`config.mk`:
```
export PLATFORM = ihp-sg13g2
export DESIGN_NAME = gpi_conditioner
export DESIGN_NICKNAME = d
export VERILOG_FILES = /design/src/rtl/proc_io_pkg.sv /design/src/rtl/gpi_debounce_bit.sv /design/src/rtl/gpi_conditioner.sv
export SDC_FILE = /design/constraint.sdc
export NUM_CORES = 1
export LEC_CHECK = 0
export BUFFER_PORTS_ARGS = -buffer_cell sg13g2_buf_1
export CORE_ASPECT_RATIO = 1.75
export CORE_MARGIN = 22
export CORE_UTILIZATION = 35
export DETAILED_ROUTE_END_ITERATION = 12
export GPL_TIMING_DRIVEN = 0
export PLACE_DENSITY_LB_ADDON = 0.12
export SETUP_SLACK_MARGIN = 0.05
export SYNTH_ARGS = -nofsm -noshare
export SYNTH_HDL_FRONTEND = slang
export SYNTH_HIERARCHICAL = 1
export SYNTH_SLANG_ARGS = --single-unit
```
`constraint.sdc`:
```
create_clock -name clk -period 0.9 [get_ports clk]
set_input_delay 0.18 -clock clk [delete_from_list [all_inputs] [get_ports clk]]
set_output_delay 0.18 -clock clk [all_outputs]
set_load 0.01 [all_outputs]
```
`src/rtl/proc_io_pkg.sv`:
```
// Shared constants and types for the processor I/O front-end blocks.
// DEBOUNCE_HW is 1 ms at the 50 MHz board clock.
package proc_io_pkg;

  localparam int GPIO_W       = 8;
  localparam int DEBOUNCE_SIM = 4;
  localparam int DEBOUNCE_HW  = 50_000;

  typedef enum logic {
    DB_STABLE  = 1'b0,
    DB_PENDING = 1'b1
  } db_state_e;

  // Counter must hold values 0 .. cycles-1 without ever wrapping.
  function automatic int cnt_width(input int cycles);
    return $clog2(cycles + 1);
  endfunction

endpackage

```
`src/rtl/gpi_debounce_bit.sv`:
```
// One input bit: 2-flop synchroniser, debounce counter, accepted level and edge strobes.
module gpi_debounce_bit
  import proc_io_pkg::*;
#(
  parameter int DEBOUNCE_CYCLES = 16
) (
  input  logic clk,
  input  logic rst_n,
  input  logic pin_i,
  output logic level_o,
  output logic rise_o,
  output logic fall_o,
  output logic rise_nxt_o
);

  localparam int                CNT_W    = cnt_width(DEBOUNCE_CYCLES);
  localparam logic [CNT_W-1:0]  CNT_LAST = CNT_W'(DEBOUNCE_CYCLES - 1);

  logic             s1_q, s2_q;
  logic             level_q, level_d;
  logic             rise_q, rise_d;
  logic             fall_q, fall_d;
  logic [CNT_W-1:0] cnt_q, cnt_d;
  db_state_e        state_s;

  // A bounce back to the accepted level drops the count with no partial credit.
  always_comb begin
    level_d = level_q;
    cnt_d   = {CNT_W{1'b0}};
    rise_d  = 1'b0;
    fall_d  = 1'b0;
    state_s = (s2_q != level_q) ? DB_PENDING : DB_STABLE;
    case (state_s)
      DB_STABLE: begin
        cnt_d = {CNT_W{1'b0}};
      end
      DB_PENDING: begin
        if (cnt_q == CNT_LAST) begin
          level_d = s2_q;
          rise_d  = s2_q;
          fall_d  = ~s2_q;
        end else begin
          cnt_d = cnt_q + CNT_W'(1);
        end
      end
      default: begin
        cnt_d = {CNT_W{1'b0}};
      end
    endcase
  end

  always_ff @(posedge clk or negedge rst_n) begin
    if (!rst_n) begin
      s1_q    <= 1'b0;
      s2_q    <= 1'b0;
      level_q <= 1'b0;
      cnt_q   <= {CNT_W{1'b0}};
      rise_q  <= 1'b0;
      fall_q  <= 1'b0;
    end else begin
      s1_q    <= pin_i;
      s2_q    <= s1_q;
      level_q <= level_d;
      cnt_q   <= cnt_d;
      rise_q  <= rise_d;
      fall_q  <= fall_d;
    end
  end

  assign level_o    = level_q;
  assign rise_o     = rise_q;
  assign fall_o     = fall_q;
  assign rise_nxt_o = rise_d;

endmodule

```
`src/rtl/gpi_conditioner.sv`:
```
// Debounced GPI front-end: per-bit conditioning plus sticky rise-event flags for polling software.
module gpi_conditioner
  import proc_io_pkg::*;
#(
  parameter int WIDTH           = GPIO_W,
  parameter int DEBOUNCE_CYCLES = 16
) (
  input  logic             clk,
  input  logic             rst_n,
  input  logic [WIDTH-1:0] pin_in,
  input  logic [WIDTH-1:0] ev_ack,
  output logic [WIDTH-1:0] gpi,
  output logic [WIDTH-1:0] rise,
  output logic [WIDTH-1:0] fall,
  output logic [WIDTH-1:0] ev_pending
);

  logic [WIDTH-1:0] rise_nxt_s;
  logic [WIDTH-1:0] ev_pending_d, ev_pending_q;

  for (genvar i = 0; i < WIDTH; i++) begin : g_bit
    gpi_debounce_bit #(
      .DEBOUNCE_CYCLES(DEBOUNCE_CYCLES)
    ) u_bit (
      .clk       (clk),
      .rst_n     (rst_n),
      .pin_i     (pin_in[i]),
      .level_o   (gpi[i]),
      .rise_o    (rise[i]),
      .fall_o    (fall[i]),
      .rise_nxt_o(rise_nxt_s[i])
    );
  end

  // A rise in the same cycle as an ack keeps the flag set.
  always_comb begin
    ev_pending_d = rise_nxt_s | (ev_pending_q & ~ev_ack);
  end

  always_ff @(posedge clk or negedge rst_n) begin
    if (!rst_n) begin
      ev_pending_q <= {WIDTH{1'b0}};
    end else begin
      ev_pending_q <= ev_pending_d;
    end
  end

  assign ev_pending = ev_pending_q;

endmodule

```
==> results.json, run 1 <==
{
  "status": "finished, violations left",
  "failed_checks": "max-fanout violations",
  "seq_area_frac_synth_pct": 72.3,
  "clkSinkCount": 88,
  "io_pins": 50,
  "critPathMaxFanout": 3,
  "drv_fanout": 1,
  "max_cap_violations": 0,
  "final_cell_mix": "buf_1 (74), dfrbpq_1 (60), nor2_1 (40)",
  "synthMuxAreaShare_pct": 2.43,
  "hold_slack_ns": 0.102,
  "initial_core_util_pct": 35.6,
  "drive_above_1_share_pct": 19.5,
  "vias": 1991,
  "layout.nets": 377,
  "insertion_delay_ns": 0.29,
  "via_per_inst": 5.45,
  "final_common_cell": "buf_1",
  "wl_per_cell_um": 23.8,
  "ant_nets": 0,
  "grt_antenna_before_repair": 0,
  "synth_comb_area_leader": "simple AND/OR/NAND/NOR gates",
  "slew-limit-headroom_pct": 90.8,
  "synthCells": 248,
  "dieWidth_um": 143,
  "dp_hpwl_um": 6180,
  "cts_buffers": 17,
  "cts_tree": "done",
  "dieArea_um2": 30900,
  "taps": 0,
  "clock_skew_ns": 0.00556,
  "crit_buf_inv": 1,
  "crit_path_max_incr_delay_ns": 0.20,
  "cts_root_buf": "buf_8",
  "routed_wl_um": 8690,
  "grt_start_max_net_pins": 17,
  "vdd_ir_drop_max_uv": 23000,
  "syn_nets": 266,
  "startpoint_type": "flip-flop",
  "drc": 0,
  "required_ns": 1.08,
  "synth_cell_types": 14,
  "finalCriticalPeriod_ns": 0.822,
  "fin_crit_sh_pct": 91.4,
  "fmax_mhz": 1220,
  "critPathArrivalTime_ns": 1.00,
  "pre_cts_slack_ns": -0.220,
  "multi_input_area_um2": 1550,
  "crit_family": "simple AND/OR/NAND/NOR gates",
  "synthXorXnorAreaFrac_pct": 7.79,
  "timing.final.hold_violations": 0,
  "nFillCells": 986,
  "synthSimpleGateAreaFrac_pct": 14.1,
  "worst_pin_slew_ns": 0.230,
  "ff_latch_area_um2": 4360,
  "yosys_warnings": 11,
  "rsz0062_at_grt": "yes",
  "clockBufferDepth": 2,
  "leakagePower_nw": 619,
  "gp_congestion": 0.514,
  "worst_setup_path_end_kind": "flip-flop",
  "cellPowerDensity_nw_per_um2": 1270,
  "cts_max_level": 4,
  "worstSetupPathType": "reg -> reg",
  "cp_slowest_cell": "dfrbpq_1",
  "syn_area_per_cell_um2": 24.1,
  "drt_pass1_iterations": 4,
  "die_h_um": 217,
  "rows": 45,
  "grt_pass1_vias": 2155,
  "worstHoldPathType": "in -> reg",
  "area_delta_synth_final_pct": 26.9,
  "setup_violations": 0,
  "netlist_area_um2": 5970,
  "power_mw": 9.58,
  "overflow": 0,
  "clk_pin_slew_ns": 0.03,
  "n_antenna_cell": 0,
  "port_buffers": 49,
  "first_iter_violations": 60,
  "grt_pass1_wl_um": 13600,
  "worstPathCellList": "nand4_1 -> buf_2 -> nor2_2 -> and3_1 -> a21o_1",
  "grt.total_usage_pct": 4.15,
  "ys_seq_elements": 88,
  "layout_setup_ws_ns": 0.0775,
  "fin_util_pct": 45.2,
  "synth_compound_area_share_pct": 1.70,
  "coreArea_um2": 16700,
  "finalMaxSlewViolations": 0
}
## power by group
part           internal, mW  switching [mW]  total [mW]
logic                 0.101           0.115       0.216
registers              5.43          0.0692        5.50
clock network          2.68            1.18        3.87
## cell usage after synthesis
cell / number / area share (%)
nor2_2: 8 / 1.5
mux2_1: 8 / 2.4
xnor2_1: 16 / 3.9
inv_1: 8 / 0.73
nand2_1: 16 / 1.9
nor4_1: 8 / 1.5
nand4_1: 8 / 1.5
and3_1: 8 / 1.7
dfrbpq_1: 88 / 72
nand3_1: 8 / 1.2
nor2_1: 40 / 4.9
inv_2: 8 / 0.97
a21o_1: 8 / 1.7
xor2_1: 16 / 3.9
## flip-flops by register name (all words and copies together) (netlist names)
name,cells
g_bit.u_bit/rise_o,8
g_bit.u_bit/level_o,8
g_bit.u_bit/fall_o,8
g_bit.u_bit/s2_q,8
g_bit.u_bit/cnt_q,40
ev_pending,8
g_bit.u_bit/s1_q,8
## per-stage QoR
step	instance area [µm²]	TNS, ns	instances
floorplan	5970	0	248
global placement	6320	-145.78	297
detailed placement	6430	-11.26	312
CTS	7420	0	353
global route	7570	0	365
finish	7570	0	365
## logic make-up (layout without fill, tap and decap cells)
family	after synthesis	after routing
simple gates	96	96
flops	88	88
xor+xnor	32	32
buf+inv	16	133
compound gates	8	8
mux	8	8
## what timing repair did
action	CTS	global route
hold buffers	8	0
setup buffers	8	12
gates cloned	0	0
pin swaps	9	18
resized for setup	2	34
hold endpoints to repair	8	0
endpoints found under the setup margin	13	37
## worst paths after layout
kind | start | to | slack, ns | cells after the start
hold / removal | ev_ack[6] | ev_pending[6] | 0.10 | 3
min in group asynchronous | rst_n | g_bit[4].u_bit/level_o | 0.40 | 3
setup reg to reg | g_bit[4].u_bit/cnt_q[2] | ev_pending[4] | 0.08 | 5
max in group asynchronous | rst_n | g_bit[7].u_bit/cnt_q[3] | 0.19 | 4
hold reg to reg | g_bit[4].u_bit/s1_q | g_bit[4].u_bit/s2_q | 0.19 | 0
setup / recovery | g_bit[4].u_bit/cnt_q[2] | ev_pending[4] | 0.08 | 5
## worst register-to-register path, stage by stage, from the launching register on
cell      delay [ns]
dfrbpq_1        0.20
nand4_1         0.12
buf_2           0.11
nor2_2          0.06
and3_1          0.14
a21o_1          0.07
## metal layers
| metal | vias to the layer above | global-route usage [%] | wire (µm) |
|---|---|---|---|
| Metal1 | 1124 | - | - |
| Metal4 | 0 | 0 | 0 |
| Metal2 | 867 | 10.8 | 5010 |
| Metal5 | - | 0 | 0 |
| Metal3 | 0 | 6.28 | 3680 |
## final cells by class
| type | count | share of cell area, % |
|---|---|---|
| inverters | 16 | 1.34 |
| repair buffers | 92 | 10.0 |
| clock inverters | 8 | 0.575 |
| flip-flops and latches | 88 | 57.6 |
| clock buffers | 17 | 9.90 |
| multi-input cells | 144 | 20.5 |
(Power assumes the default switching activity.)
==> inputs of run 2 (changes only) <==
==> constraint.sdc (replaced) <==
create_clock -name clk -period 0.91 [get_ports clk]
set_input_delay 0.182 -clock clk [delete_from_list [all_inputs] [get_ports clk]]
set_output_delay 0.182 -clock clk [all_outputs]
set_load 0.01 [all_outputs]
==> results.json, run 2 (synthesis gave the netlist of run 1 again) <==
{
  "fmax_mhz": 1200,
  "r2r_slack_ns": 0.08,
  "clockBufferDepth": 2,
  "hold_end": "ev_pending[6]",
  "gp_congestion": 0.514,
  "fin_util_pct": 45.1,
  "cts_buffers": 17,
  "rsz0062_at_grt": "yes",
  "grt_pass1_vias": 2151,
  "power_mw": 9.47,
  "leakagePower_nw": 618,
  "failed_checks": "max-fanout violations",
  "drive_above_1_share_pct": 18.7,
  "reg2regPathDepth": 5,
  "drc": 0,
  "metal3_length_um": 3690,
  "instances_no_fill": 363,
  "die_h_um": 217,
  "via_per_inst": 5.44,
  "drt_pass1_iterations": 4,
  "min-delay-start": "ev_ack[6]",
  "cellPowerDensity_nw_per_um2": 1260,
  "cts_root_buf": "buf_8",
  "startpoint_type": "flip-flop",
  "placed_cells": 312,
  "final_common_cell": "buf_1",
  "ant_nets": 0,
  "largest_reg_flops": 40,
  "worstSetupPathType": "reg -> reg",
  "clkSinkCount": 88,
  "dieWidth_um": 143,
  "crit_path_max_incr_delay_ns": 0.21,
  "largest_register": "g_bit.u_bit/cnt_q",
  "taps": 0,
  "worst_pin_slew_ns": 0.232,
  "overflow": 0,
  "first_iter_violations": 50,
  "io_pins": 50,
  "vias": 1976,
  "critPathLaunch": "g_bit[1].u_bit/cnt_q[2]",
  "final_cell_mix": "buf_1 (71), dfrbpq_1 (64), nor2_1 (40)",
  "reg2reg_from": "g_bit[1].u_bit/cnt_q[2]",
  "worstHoldPathType": "in -> reg",
  "fin_crit_sh_pct": 91.6,
  "holdPathStages": 3,
  "grt_pass1_wl_um": 13600,
  "timing.final.hold_violations": 0,
  "slew-limit-headroom_pct": 90.7,
  "clock_skew_ns": 0.00606,
  "hold_slack_ns": 0.103,
  "layout.nets": 375,
  "rows": 45,
  "finalMaxSlewViolations": 0,
  "grt_antenna_before_repair": 0,
  "cts_tree": "done",
  "coreArea_um2": 16700,
  "finalCriticalPeriod_ns": 0.833,
  "dieArea_um2": 30900,
  "status": "finished, violations left",
  "drv_fanout": 1,
  "grt_start_max_net_pins": 17,
  "critPathArrivalTime_ns": 1.01,
  "critPathMaxFanout": 3,
  "dp_hpwl_um": 6180,
  "metal4_length_um": 7,
  "clk_pin_slew_ns": 0.03,
  "required_ns": 1.09,
  "worst_setup_path_end_kind": "flip-flop",
  "worstPathCellList": "nand4_1 -> buf_2 -> nor2_2 -> and3_1 -> a21o_1",
  "r2r_end": "ev_pending[1]",
  "max_cap_violations": 0,
  "insertion_delay_ns": 0.29,
  "vdd_ir_drop_max_uv": 22700,
  "setup_tns_ns": 0,
  "wirelength_metal2_um": 4970,
  "routed_wl_um": 8670,
  "initial_core_util_pct": 35.6,
  "n_antenna_cell": 0,
  "area_delta_synth_final_pct": 26.5,
  "port_buffers": 49,
  "cts_max_level": 4,
  "setup_violations": 0,
  "grt.total_usage_pct": 4.15,
  "wl_per_cell_um": 23.9,
  "cp_slowest_cell": "dfrbpq_1"
}
[run 2: cell count changes in the layout (fill, tap and decap cells not counted)]
| cell | previous run | this run |
|---|---|---|
| dfrbpq_1 | 60 | 64 |
| dfrbpq_2 | 28 | 24 |
| buf_1 | 74 | 71 |
| buf_2 | 10 | 11 |
[run 2: layout make-up]
class / count / area [µm²]
clock buffers: 17 / 749
clock inverters: 8 / 43.5
fillers: 994 / 9190
inverters: 16 / 102
multi-input cells: 144 / 1550
flip-flops and latches: 88 / 4350
repair buffers: 90 / 746
[run 2: per-stage QoR]
step | worst slack, ns | instance area [µm²]
finish | 0.0766 | 7550
global route | 0.0281 | 7550
CTS | 0.0402 | 7410
global placement | -1.68 | 6320
floorplan | 0.129 | 5970
detailed placement | -0.212 | 6430
[run 2: repair_timing]
item | in CTS | in global routing
setup buffers | 8 | 10
resized for setup | 0 | 32
hold buffers | 8 | 0
pin swaps | 8 | 14
endpoints found under the setup margin | 10 | 39
endpoints found under the hold margin | 8 | 0
[run 2: worst max-delay path, delay by kind of cell (launching register included)]
| family | cells | cell delay, ns |
|---|---|---|
| and+or+nand+nor | 3 | 0.34 |
| DFF | 1 | 0.21 |
| buffers and inverters | 1 | 0.11 |
| AOI/OAI and AO/OA | 1 | 0.07 |
[run 2: worst max-delay path by stage]
stage,to,cells after the start,slack [ns]
floorplan,ev_pending[0],4,0.13
global placement,g_bit[5].u_bit/s2_q,1,-1.68
detailed placement,ev_pending[2],4,-0.21
CTS,ev_pending[4],4,0.04
global route,ev_pending[1],5,0.03
finish,ev_pending[1],5,0.08
[run 2: power breakdown]
part	switching, mW	internal [mW]	total (mW)
combinational	0.110	0.0968	0.207
sequential	0.0704	5.37	5.44
clock	1.17	2.65	3.83
total	1.35	8.12	9.47
[run 2: metal layers]
metal   GRT usage [%]  vias up  share of wire (%)
Metal1              -     1119                  -
Metal2           10.8      855                 57
Metal3           6.26        2                 43
Metal4              0        0              0.081
Metal5              0        -                  0
==> inputs of run 3 (changes only) <==
--- a/config.mk
+++ b/config.mk
@@ -15,5 +15,4 @@
 export SETUP_SLACK_MARGIN = 0.05
 export SYNTH_ARGS = -nofsm -noshare
 export SYNTH_HDL_FRONTEND = slang
-export SYNTH_HIERARCHICAL = 1
 export SYNTH_SLANG_ARGS = --single-unit
==> results.json, run 3 <==
{
  "status": "finished, violations left",
  "failed_checks": "max-fanout violations",
  "dpl-instance-area_um2": 6670,
  "cp_slowest_cell": "dfrbpq_2",
  "coreArea_um2": 17400,
  "final_cell_mix": "buf_1 (101), dfrbpq_1 (65), nor2_1 (33)",
  "worstPathCellList": "buf_1 -> buf_2",
  "rows": 46,
  "yosysMostFrequentCell": "dfrbpq_1",
  "area_delta_synth_final_pct": 27.0,
  "gp_congestion": 0.509,
  "via_per_inst": 5.21,
  "cellPowerDensity_nw_per_um2": 1200,
  "largest_register": "g_bit.u_bit.cnt_q",
  "nFillCells": 1035,
  "startpoint_type": "flip-flop",
  "finalCriticalPeriod_ns": 0.821,
  "crit_buf_inv": 2,
  "dieArea_um2": 31800,
  "drv_fanout": 1,
  "fmax_mhz": 1220,
  "grt_pass1_wl_um": 14100,
  "ys_top_cells_by_count": "dfrbpq_1 (88), nor2_1 (40), buf_1 (24)",
  "netlist_area_um2": 6200,
  "worstHoldPathType": "in -> reg",
  "syn_area_per_cell_um2": 22.2,
  "clock_skew_ns": 0.00604,
  "pre_cts_slack_ns": -0.294,
  "crit_family": "flip-flops",
  "slew-limit-headroom_pct": 90.2,
  "insertion_delay_ns": 0.29,
  "cts_buffers": 17,
  "drc": 0,
  "drt_pass1_iterations": 4,
  "max_cap_violations": 0,
  "hold_slack_ns": 0.0725,
  "vias": 2096,
  "synthCells": 279,
  "grt_pass1_vias": 2238,
  "metal3_length_um": 3610,
  "design_area_um2": 7870,
  "die_h_um": 220,
  "leakagePower_nw": 646,
  "first_iter_violations": 45,
  "setup_violations": 0,
  "cts_root_buf": "buf_8",
  "grt.total_usage_pct": 4.11,
  "worst_pin_slew_ns": 0.245,
  "layout.nets": 414,
  "routed_wl_um": 8960,
  "yosys.area.top_type": "dfrbpq_1",
  "fin_crit_sh_pct": 90.2,
  "cts_max_level": 4,
  "initial_core_util_pct": 35.5,
  "wl_per_cell_um": 22.3,
  "grt_antenna_before_repair": 0,
  "port_buffers": 49,
  "clockBufferDepth": 2,
  "io_pins": 50,
  "critPathMaxFanout": 5,
  "dp_hpwl_um": 6450,
  "final_common_cell": "buf_1",
  "ant_nets": 0,
  "rsz0062_at_grt": "yes",
  "grt_start_max_net_pins": 17,
  "worst_setup_path_end_kind": "output port",
  "required_ns": 0.73,
  "dieWidth_um": 145,
  "layout_setup_ws_ns": 0.0894,
  "synth_flop_cell": "dfrbpq_1",
  "clk_pin_slew_ns": 0.03,
  "finalMaxSlewViolations": 0,
  "setup_tns_ns": 0,
  "yosys_warnings": 1,
  "crit_path_max_incr_delay_ns": 0.20,
  "timing.final.hold_violations": 0,
  "wirelength_metal2_um": 5330,
  "clkSinkCount": 88,
  "power_mw": 9.48,
  "worstSetupPathType": "reg -> out",
  "overflow": 0,
  "seq_area_frac_synth_pct": 69.5,
  "yosys-top-cells-area": "dfrbpq_1 (70%), nor2_1 (4.7%), xnor2_1 (3.7%)",
  "taps": 0,
  "instances_no_fill": 402,
  "n_antenna_cell": 0,
  "ys_seq_elements": 88,
  "largest_reg_flops": 40,
  "metal4_length_um": 16,
  "syn_nets": 297,
  "fin_util_pct": 45.1,
  "drive_above_1_share_pct": 15.4,
  "critPathArrivalTime_ns": 0.64,
  "synth_cell_types": 18,
  "vdd_ir_drop_max_uv": 11100,
  "cts_tree": "done",
  "synth_top_area_share_pct": 69.5,
  "placed_cells": 344
}
run 3: cell count changes in the layout (fill, tap and decap cells not counted), sizes merged, moves of 2 or more:
cell | before | now
and2 | 0 | 14
and3 | 8 | 1
buf | 99 | 131
inv | 24 | 16
nand2 | 16 | 9
nand2b | 0 | 2
nor2 | 48 | 41
nor2b | 0 | 21
run 3: path summary, 6_finish.rpt:
kind / cells after the start / startpoint / slack, ns / endpoint
setup / recovery: 2 / g_bit[1].u_bit.level_o / 0.09 / gpi[1]
hold / removal: 3 / ev_ack[2] / 0.07 / ev_pending[2]
setup reg to reg: 3 / g_bit[3].u_bit.cnt_q[2] / 0.10 / g_bit[3].u_bit.level_o
hold reg to reg: 0 / g_bit[1].u_bit.s1_q / 0.19 / g_bit[1].u_bit.s2_q
max in group asynchronous: 4 / rst_n / 0.13 / g_bit[4].u_bit.cnt_q[1]
min in group asynchronous: 2 / rst_n / 0.26 / g_bit[0].u_bit.s2_q
run 3: final cells by class:
cell class / count / area (µm²) / area share [%]
multi-input cells: 159 / 1700 / 21.5
clock buffers: 17 / 749 / 9.52
clock inverters: 8 / 43.5 / 0.553
flip-flops and latches: 88 / 4350 / 55.3
plain buffers: 24 / 174 / 2.21
inverters: 8 / 43.5 / 0.553
repair buffers: 98 / 813 / 10.3
run 3: kinds of logic (layout without fill, tap and decap cells):
group / after synthesis / count (layout) / share of synthesized area (%)
mux: 8 / 8 / 2.34
buf+inv: 32 / 155 / 3.51
simple gates: 112 / 112 / 15.7
xor+xnor: 32 / 32 / 7.49
flops: 88 / 88 / 69.5
compound gates: 7 / 7 / 1.43
run 3: layer usage:
metal / part of all wire [%] / track usage, % / vias to the layer above
Metal3: 40 / 5.88 / 6
Metal4: 0.18 / 0 / 0
Metal1: - / - / 1202
Metal5: 0 / 0 / -
Metal2: 60 / 11.3 / 888
run 3: report_power, final:
group          total, mW  internal, mW  switching, mW
clock network       3.84          2.65           1.18
logic              0.215         0.103          0.112
registers           5.43          5.36         0.0689
run 3: what timing repair did:
item | in CTS | in global routing
setup buffers | 7 | 18
pin swaps | 3 | 14
endpoints found under the hold margin | 8 | 0
hold buffers | 8 | 0
endpoints found under the setup margin | 27 | 26
gates resized for setup | 20 | 19
run 3: worst min-delay path: stages:
cell     delay (ns)
buf_1          0.05
nor2b_1        0.03
a21o_1         0.07
